==> config.mk <==
export PLATFORM = ihp-sg13g2
export DESIGN_NAME = snpu_entropy_harvester
export DESIGN_NICKNAME = d
export VERILOG_FILES = /design/src/rtl/snpu_entropy_harvester.sv
export SDC_FILE = /design/constraint.sdc
export NUM_CORES = 1
export LEC_CHECK = 0
export BUFFER_PORTS_ARGS = -buffer_cell sg13g2_buf_2
export CAP_MARGIN = 20
export CORE_UTILIZATION = 60
export CTS_BUF_LIST = sg13g2_buf_4 sg13g2_buf_8 sg13g2_buf_16
export CTS_CLUSTER_DIAMETER = 100
export CTS_CLUSTER_SIZE = 6
export DETAILED_ROUTE_END_ITERATION = 10
export PLACE_DENSITY = 0.81
export SETUP_SLACK_MARGIN = 0.5
export SLEW_MARGIN = 15
export SYNTH_ARGS = -nofsm -noshare
export SYNTH_HDL_FRONTEND = slang
export SYNTH_SLANG_ARGS = --single-unit
==> constraint.sdc <==
create_clock -name clk -period 2.7 [get_ports clk]
set_input_delay 0.675 -clock clk [delete_from_list [all_inputs] [get_ports clk]]
set_output_delay 0.675 -clock clk [all_outputs]
set_load 0.05 [all_outputs]
==> src/rtl/snpu_entropy_harvester.sv <==
// snpu_entropy_harvester
// Harvests entropy from the SNPU free-running random-generator bank. Each
// generator is frozen in turn, its word is sampled through a 2-FF
// synchronizer, von Neumann debiased into an LSB-first byte accumulator and
// screened by a stuck-word health test. Debiased bytes leave on a
// valid/ready stream.
//
// Ports:
//   clk         in   clock, all state on rising edge
//   rst_n       in   synchronous active-low reset
//   en          in   harvesting enable (checked only between words)
//   rnd_in      in   16-bit bank word, asynchronous to clk
//   rnd_freeze  out  freeze request to the bank (registered)
//   rnd_addr    out  generator select to the bank (registered)
//   byte_data   out  debiased byte
//   byte_valid  out  byte_data holds a valid byte
//   byte_ready  in   sink accepts byte_data when byte_valid is high
//   fault       out  sticky health-test failure
module snpu_entropy_harvester #(
  parameter int unsigned RND_N       = 36,
  parameter int unsigned ADDR_W      = $clog2(RND_N),
  parameter int unsigned SETTLE      = 4,
  parameter int unsigned STUCK_LIMIT = 4
) (
  input  logic              clk,
  input  logic              rst_n,
  input  logic              en,
  input  logic [15:0]       rnd_in,
  output logic              rnd_freeze,
  output logic [ADDR_W-1:0] rnd_addr,
  output logic [7:0]        byte_data,
  output logic              byte_valid,
  input  logic              byte_ready,
  output logic              fault
);

  localparam int unsigned WORD_W  = 16;
  localparam int unsigned BYTE_W  = 8;
  localparam int unsigned PAIR_W  = 3;
  localparam int unsigned ACC_CW  = 4;
  localparam int unsigned FRZ_CYC = SETTLE + 2;
  localparam int unsigned FRZ_W   = $clog2(FRZ_CYC + 1);
  localparam int unsigned STK_W   = $clog2(STUCK_LIMIT + 1);

  typedef enum logic [2:0] {
    IDLE    = 3'd0,
    FREEZE  = 3'd1,
    SAMPLE  = 3'd2,
    EXTRACT = 3'd3,
    ADVANCE = 3'd4
  } state_e;

  state_e              state_q, state_d;

  logic [WORD_W-1:0]   sync1_q, sync2_q;
  logic [WORD_W-1:0]   word_q, word_d;
  logic [FRZ_W-1:0]    frz_cnt_q, frz_cnt_d;
  logic [PAIR_W-1:0]   pair_q, pair_d;
  logic [BYTE_W-1:0]   acc_q, acc_d;
  logic [ACC_CW-1:0]   acc_cnt_q, acc_cnt_d;
  logic [STK_W-1:0]    stuck_q, stuck_d;
  logic                fault_q, fault_d;
  logic                freeze_q, freeze_d;
  logic [ADDR_W-1:0]   addr_q, addr_d;
  logic [BYTE_W-1:0]   data_q, data_d;
  logic                valid_q, valid_d;

  logic                acc_full_c;
  logic                slot_load_c;
  logic                word_stuck_c;
  logic                stuck_trip_c;
  logic                pair_go_c;
  logic                bit_a_c;
  logic                bit_b_c;

  // Shared decode used by both FSM combinational processes.
  always_comb begin
    acc_full_c   = (acc_cnt_q == ACC_CW'(BYTE_W));
    // Output slot is free when empty or being drained this cycle.
    slot_load_c  = acc_full_c && (!valid_q || byte_ready);
    word_stuck_c = (sync2_q == '0) || (sync2_q == '1);
    // The sample that would bring the stuck run up to the limit.
    stuck_trip_c = word_stuck_c && ((32'(stuck_q) + 32'd1) >= STUCK_LIMIT);
    // A full accumulator stalls pair processing until the slot takes it.
    pair_go_c    = (state_q == EXTRACT) && !acc_full_c;
    bit_a_c      = word_q[{pair_q, 1'b0}];
    bit_b_c      = word_q[{pair_q, 1'b1}];
  end

  // FSM state register.
  always_ff @(posedge clk) begin
    if (!rst_n) begin
      state_q <= IDLE;
    end else begin
      state_q <= state_d;
    end
  end

  // FSM next-state logic.
  always_comb begin
    state_d = state_q;
    case (state_q)
      IDLE: begin
        if (en && !fault_q && !acc_full_c) begin
          state_d = FREEZE;
        end
      end
      FREEZE: begin
        if (frz_cnt_q == FRZ_W'(FRZ_CYC - 1)) begin
          state_d = SAMPLE;
        end
      end
      SAMPLE: begin
        state_d = stuck_trip_c ? IDLE : EXTRACT;
      end
      EXTRACT: begin
        if (pair_go_c && (pair_q == PAIR_W'(7))) begin
          state_d = ADVANCE;
        end
      end
      ADVANCE: begin
        state_d = IDLE;
      end
      default: begin
        state_d = IDLE;
      end
    endcase
  end

  // FSM output and datapath next-state logic.
  always_comb begin
    word_d    = word_q;
    frz_cnt_d = '0;
    pair_d    = pair_q;
    acc_d     = acc_q;
    acc_cnt_d = acc_cnt_q;
    stuck_d   = stuck_q;
    fault_d   = fault_q;
    addr_d    = addr_q;
    data_d    = data_q;
    valid_d   = valid_q;

    // Freeze stays high from FREEZE entry through the SAMPLE cycle.
    freeze_d  = (state_d == FREEZE) || (state_d == SAMPLE);

    case (state_q)
      FREEZE: begin
        frz_cnt_d = frz_cnt_q + FRZ_W'(1);
      end
      SAMPLE: begin
        word_d  = sync2_q;
        pair_d  = '0;
        stuck_d = word_stuck_c ? (stuck_q + STK_W'(1)) : '0;
        if (stuck_trip_c) begin
          fault_d = 1'b1;
        end
      end
      EXTRACT: begin
        if (pair_go_c) begin
          pair_d = pair_q + PAIR_W'(1);
          // Von Neumann: unequal pair emits its first bit, shifted in
          // from the top so the first bit lands in bit 0.
          if (bit_a_c != bit_b_c) begin
            acc_d     = {bit_a_c, acc_q[BYTE_W-1:1]};
            acc_cnt_d = acc_cnt_q + ACC_CW'(1);
          end
        end
      end
      ADVANCE: begin
        addr_d = (addr_q == ADDR_W'(RND_N - 1)) ? '0 : (addr_q + ADDR_W'(1));
      end
      default: begin
      end
    endcase

    // Output slot; never coincides with a shift because a full
    // accumulator stalls extraction.
    if (slot_load_c) begin
      data_d    = acc_q;
      valid_d   = 1'b1;
      acc_cnt_d = '0;
    end else if (valid_q && byte_ready) begin
      valid_d   = 1'b0;
    end
  end

  // Datapath registers and bank-word synchronizer.
  always_ff @(posedge clk) begin
    if (!rst_n) begin
      sync1_q   <= '0;
      sync2_q   <= '0;
      word_q    <= '0;
      frz_cnt_q <= '0;
      pair_q    <= '0;
      acc_q     <= '0;
      acc_cnt_q <= '0;
      stuck_q   <= '0;
      fault_q   <= 1'b0;
      freeze_q  <= 1'b0;
      addr_q    <= '0;
      data_q    <= '0;
      valid_q   <= 1'b0;
    end else begin
      sync1_q   <= rnd_in;
      sync2_q   <= sync1_q;
      word_q    <= word_d;
      frz_cnt_q <= frz_cnt_d;
      pair_q    <= pair_d;
      acc_q     <= acc_d;
      acc_cnt_q <= acc_cnt_d;
      stuck_q   <= stuck_d;
      fault_q   <= fault_d;
      freeze_q  <= freeze_d;
      addr_q    <= addr_d;
      data_q    <= data_d;
      valid_q   <= valid_d;
    end
  end

  assign rnd_freeze = freeze_q;
  assign rnd_addr   = addr_q;
  assign byte_data  = data_q;
  assign byte_valid = valid_q;
  assign fault      = fault_q;

endmodule

==> results of run 1 <==
cell families after synthesis:
logic type / Yosys count / share of synthesized area, %
XOR/XNOR: 7 / 1.45
other: 1 / 0.103
multiplexers: 24 / 7.36
AND/OR/NAND/NOR: 158 / 19.8
flip-flops: 89 / 62.0
buffers and inverters: 22 / 2.71
AO/OA/AOI/OAI: 49 / 6.58
worst max-delay path, cell delays in order, from the launching register on:
cell and delay (ns):
dfrbpq_1 0.23, buf_1 0.22, mux4_1 0.29, mux2_1 0.15
xor2_1 0.21, nand2_2 0.24, mux2_1 0.19
metrics by stage:
step	std cells	area (µm²)	hold WS [ns]	worst slack [ns]
3_5_place_dp	476	7970	0.251	1.06
5_1_grt	500	8750	0.269	0.951
2_1_floorplan	438	7670	0.249	1.32
4_1_cts	500	8750	0.261	1.06
6_report	500	8750	0.262	1.06
3_3_place_gp	476	7970	0.252	1.09
worst max path at each step:
stage                                      start                   endpoint  slack, ns  cells past startpoint
after detailed placement                   rst_n      sync2_q[4]$_SDFF_PN0_       1.06                      6
after global routing      pair_q[0]$_SDFFE_PN0P_      acc_q[2]$_SDFFE_PN0P_       0.95                      6
after global placement                     rst_n      sync2_q[5]$_SDFF_PN0_       1.09                      6
after CTS                 pair_q[0]$_SDFFE_PN0P_      acc_q[2]$_SDFFE_PN0P_       1.06                      6
after floorplan                       byte_ready  byte_data[0]$_SDFFE_PN0P_       1.32                      5
final                     pair_q[0]$_SDFFE_PN0P_      acc_q[2]$_SDFFE_PN0P_       1.06                      6
registers in the layout (all words and copies together), names as in the netlist, 3 cells and up:
signal / count
sync1_q: 16
sync2_q: 16
word_q: 16
acc_cnt_q: 4
frz_cnt_q: 3
pair_q: 3
rnd_addr: 6
acc_q: 8
state_q: 3
byte_data: 8
stuck_q: 3
report_power, final:
| group | total [mW] | switching, mW | internal [mW] |
|---|---|---|---|
| Sequential | 1.81 | 0.00763 | 1.81 |
| Clock | 1.31 | 0.401 | 0.913 |
| Combinational | 0.0617 | 0.0393 | 0.0223 |
cell type report:
class | instances | area [µm²]
Multi-Input combinational cell | 238 | 2470
Inverter | 5 | 27.2
Sequential cell | 89 | 4360
Timing Repair Buffer | 55 | 464
Fill cell | 453 | 2630
Tie cell | 89 | 646
Clock buffer | 17 | 740
Clock inverter | 7 | 38.1
Yosys cell counts:
library cell / instances
a21oi_2: 1
o21ai_1: 7
mux4_1: 4
or4_1: 2
a22oi_1: 1
xor2_1: 6
nand3b_1: 4
a21oi_1: 37
mux2_1: 19
mux2_2: 1
nor2b_1: 5
inv_1: 5
nand2_2: 1
tiehi: 1
nor4_1: 4
nor3_1: 1
buf_16: 1
and2_1: 56
buf_1: 15
and4_1: 3
and3_1: 1
xnor2_1: 1
nand2b_1: 4
nand4_1: 8
nand3_1: 6
dfrbpq_1: 89
a21o_1: 3
buf_2: 1
nand2_1: 43
nor2_1: 20
cell usage in the layout (no fill, tap or decap), drive strengths merged, types with 5 or more instances in the layout:
master	n
tiehi	89
and2	56
o21ai	7
nand4	8
inv	12
a21oi	38
buf	72
dfrbpq	89
nor2	20
nand2	44
mux2	20
nand3	6
nor2b	5
xor2	6
routing by layer:
layer / up-vias / track usage, % / share of wire (%)
Metal4: 3 / 0.273 / 3.3
Metal1: 1467 / - / -
Metal3: 72 / 10.4 / 39
Metal5: - / 0 / 0.14
Metal2: 1157 / 20.2 / 58
==> flow_summary_export.csv, run 1 <==
group,metric,value,unit
setup_path,ff2ff_path_depth,6,
clock_tree,cts_sinks,89,
routing,route.antenna.remaining_nets,0,
routing,wl_metal3,3970,µm
grt,antenna_found_initial,0,
routing,wirelength,10200,µm
grt,grt_max_degree,17,
routing,drc_errors,0,
routing,num_vias,2699,
placed_design,gp_congestion,0.486,
clock_tree,cts_buffer_depth,2,
clock_tree,cts_tree,"done",
placed_design,port_buffers,36,
clock_tree,cts_hold_buf,0,
synthesis,synth_area_leaders,"dfrbpq_1 (62%), and2_1 (7.2%), mux2_1 (4.9%)",
placed_design,detailed_place_hpwl,7320,µm
clock_tree,cts_root_buffer,"buf_4",
routing,drt_iter0_drc,168,
synthesis,synth-seq-cells,89,
synthesis,avgSynthCellArea,20.1,µm²
setup_path,rrSetupSlack,1.06,ns
setup_path,arrival,1.99,ns
grt,grt.overflow.total,0,
clock_tree,htree_levels,4,
floorplanning,die_h,143,µm
floorplanning,dieArea,20500,µm²
grt,track_usage,7.43,%
synthesis,yosys_warnings,1,
floorplanning,rows,28,
timing,min_period,1.65,ns
timing,finClkSkew,0.00437,ns
clock_tree,post_cts.repair.setup_buffers,0,
routing,wl_per_cell,20.4,µm
routing,wl_metal2,5860,µm
floorplanning,start_util,61.8,%
floorplanning,taps,0,
job,maxCapViolations,0,
power_and_ir_drop,ir_drop,3.10,mV
timing,setup_tns,0,ns
timing,worstMarginPinSlew,0.333,ns
outcome,violations,"fanout limit",
timing,slew_headroom,86.7,%
timing,grt_setup_unrepaired,"no",
setup_path,reg2reg_from,"pair_q[0]$_SDFFE_PN0P_",
final_layout,drive_above_1_share,11.2,%
hold_path,min-delay-start,"sync1_q[8]$_SDFF_PN0_",
timing,hold_violations,0,
synthesis,synthesis.area,7030,µm²
final_layout,final_nets,515,
timing,fin_crit_sh,60.9,%
grt,grt_pass1_wl,16900,µm
setup_path,r2r-end,"acc_q[2]$_SDFFE_PN0P_",
final_layout,syn_to_final_growth,24.5,%
synthesis,yosys.area.top_type,"dfrbpq_1",
setup_path,startpoint_type,"register",
clock_tree,ctsResizeCount,0,
power_and_ir_drop,p_per_area,365,nW/µm²
setup_path,cp_data_required_time,3.04,ns
hold_path,min_to,"sync2_q[8]$_SDFF_PN0_",
timing,setup_viol,0,
clock_tree,cts_buffers,17,
final_layout,fin_util,76.8,%
setup_path,critPathKind,"reg -> reg",
synthesis,ys_types,30,
setup_path,crit_fanout,8,
final_layout,antenna_cells,0,
power_and_ir_drop,p_leak,224,nW
timing,fmax,0.608,GHz
clock_tree,insertion_delay,0.46,ns
grt,grt_pass1_vias,2758,
clock_tree,clk_pin_slew_worst_paths,0.04,ns
floorplanning,dieWidth,143,µm
power_and_ir_drop,power,3.19,mW
synthesis,synth_top_area_share,62.0,%
timing,final_max_slew_viol_count,0,
outcome,status,"complete, but fails checks",
floorplanning,io_pins,37,
synthesis,yosysSeqAreaShare,62.0,%
routing,dr.pass1.iters,4,
hold_path,min_path_type,"reg -> reg",
synthesis,synthCells,350,
routing,viasPerCell,5.40,
setup_path,endpoint_kind,"register",
floorplanning,core_area,11400,µm²
routing,metal4_length,337,µm
hold_path,holdPathStages,1,
timing,fanout_violations,1,
Note: power is estimated with default switching activity, not from simulation.
==> run 2, diff against run 1 <==
CORE_UTILIZATION = 52   (was 60)
PLACE_DENSITY = 0.74   (was 0.81)
clock period = 1.4 ns   (was 2.7 ns; I/O delays follow)
==> flow_summary_export.csv, run 2 (synthesis gave the netlist of run 1 again) <==
group,metric,value,unit
floorplanning,die_h,151,µm
final_layout,largest_registers,"sync1_q (16), sync2_q (16), word_q (16)",
final_layout,drive_above_1_share,30.5,%
setup_path,worst_path_largest_cell_delay,0.25,ns
outcome,violations,"fanout limit",
routing,num_vias,2909,
timing,fanout_violations,1,
clock_tree,insertion_delay,0.46,ns
setup_path,cp_data_required_time,1.74,ns
floorplanning,dieArea,22900,µm²
clock_tree,cts_sinks,89,
floorplanning,taps,0,
setup_path,cp_slowest_cell,"dfrbpq_2",
timing,setup_tns,0,ns
timing,slew_headroom,86.9,%
setup_path,cpMostUsedCell,"mux2_1",
final_layout,antenna_cells,0,
placed_design,port_buffers,36,
job,maxCapViolations,0,
timing,hold_violations,0,
setup_path,critPathTopFamily,"multiplexers",
clock_tree,cts_buffer_depth,2,
timing,fmax,0.776,GHz
floorplanning,rows,30,
routing,viasPerCell,5.16,
hold_path,min_path_type,"in -> reg",
placed_design,detailed_place_hpwl,7320,µm
setup_path,endpoint_kind,"register",
timing,final_max_slew_viol_count,0,
timing,setup_viol,0,
power_and_ir_drop,ir_drop,9.15,mV
timing,grt_setup_unrepaired,"yes",
floorplanning,start_util,53.6,%
timing,fin_ws,0.111,ns
routing,wl_per_cell,20.1,µm
placed_design,gp_congestion,0.476,
routing,drt_iter0_drc,134,
clock_tree,cts_buffers,17,
clock_tree,htree_levels,4,
final_layout,final_common_cell,"tiehi",
routing,drc_errors,0,
routing,route.antenna.remaining_nets,0,
power_and_ir_drop,p_per_area,620,nW/µm²
timing,min_period,1.29,ns
setup_path,arrival,1.63,ns
power_and_ir_drop,p_leak,276,nW
final_layout,final_cell_mix,"tiehi (89), buf_1 (57), dfrbpq_1 (56)",
clock_tree,clk_pin_slew_worst_paths,0.04,ns
grt,track_usage,6.75,%
setup_path,crit_fanout,5,
clock_tree,cts_tree,"done",
timing,fin_crit_sh,92.1,%
final_layout,final_nets,571,
floorplanning,io_pins,37,
setup_path,critPathKind,"reg -> reg",
final_layout,syn_to_final_growth,42.8,%
clock_tree,cts_root_buffer,"buf_4",
grt,grt.overflow.total,0,
floorplanning,core_area,13100,µm²
routing,dr.pass1.iters,4,
timing,worstMarginPinSlew,0.330,ns
outcome,status,"complete, but fails checks",
setup_path,startpoint_type,"register",
grt,grt_max_degree,17,
grt,grt_pass1_vias,2890,
timing,finClkSkew,0.00599,ns
power_and_ir_drop,power,6.23,mW
setup_path,path_cells,"mux4_1, mux2_1, xor2_1, buf_2, nand3_1, mux2_1",
timing,whs,0.0421,ns
grt,grt_pass1_wl,17800,µm
floorplanning,dieWidth,151,µm
placed_design,place_ws,0.0896,ns
grt,antenna_found_initial,0,
routing,wirelength,11300,µm
setup_path,cp_num_buf_inv,1,
## run 2: changes by cell type in the layout (fill, tap and decap cells not counted), moves of 24 or more
cell      change
dfrbpq_1     -33
buf_1        +38
a21oi_2      +26
a21oi_1      -26
buf_8        +24
dfrbpq_2     +33
nand2_1      -27
nand2_2      +27
## run 2: stage by stage
stage               instance area, µm²  instances  util [%]
global placement                  8050        479      61.4
detailed placement                8050        479      61.4
floorplan                         7760        438         -
CTS                               9530        542      72.6
finish                           10000        564      76.5
global route                     10000        564      76.5
## run 2: what timing repair did
item	in CTS	in global routing
hold buffers	0	4
hold endpoints to repair	0	4
setup buffers	31	18
pin swaps	16	31
endpoints found under the setup margin	67	67
resized for setup	80	65
## run 2: layout make-up
| cell class | count | area (µm²) |
|---|---|---|
| clock buffers | 17 | 740 |
| clock inverters | 15 | 81.6 |
| fillers | 517 | 3080 |
| inverters | 5 | 32.7 |
| multi-input cells | 238 | 2790 |
| flip-flops and latches | 89 | 4420 |
| tie cells | 89 | 646 |
| repair buffers | 111 | 1320 |
## run 2: routing by layer
| layer | GRT usage (%) | wire [µm] | share of wire (%) |
|---|---|---|---|
| Metal5 | 0 | 0 | 0 |
| Metal4 | 0 | 358 | 3.2 |
| Metal3 | 9.03 | 4270 | 38 |
| Metal2 | 19.3 | 6720 | 59 |
## run 2: worst register-to-register path, delay by kind of cell (launching register included)
kind          cells  stage delay, ns
mux               3            0.54
flops             1            0.25
buf+inv           1            0.13
xor+xnor          1            0.16
simple gates      1            0.09
## run 2: final timing paths
check,from,endpoint,slack [ns],depth (start not counted)
setup / recovery,pair_q[0]$_SDFFE_PN0P_,acc_cnt_q[1]$_SDFFE_PP0P_,0.11,6
setup reg to reg,pair_q[0]$_SDFFE_PN0P_,acc_cnt_q[1]$_SDFFE_PP0P_,0.11,6
hold / removal,rnd_in[15],sync1_q[15]$_SDFF_PN0_,0.04,2
hold reg to reg,sync1_q[13]$_SDFF_PN0_,sync2_q[13]$_SDFF_PN0_,0.26,1
## run 2: where the power goes
part | internal [mW] | switching, mW
clock network | 1.78 | 0.797
registers | 3.49 | 0.0174
logic | 0.0606 | 0.0826
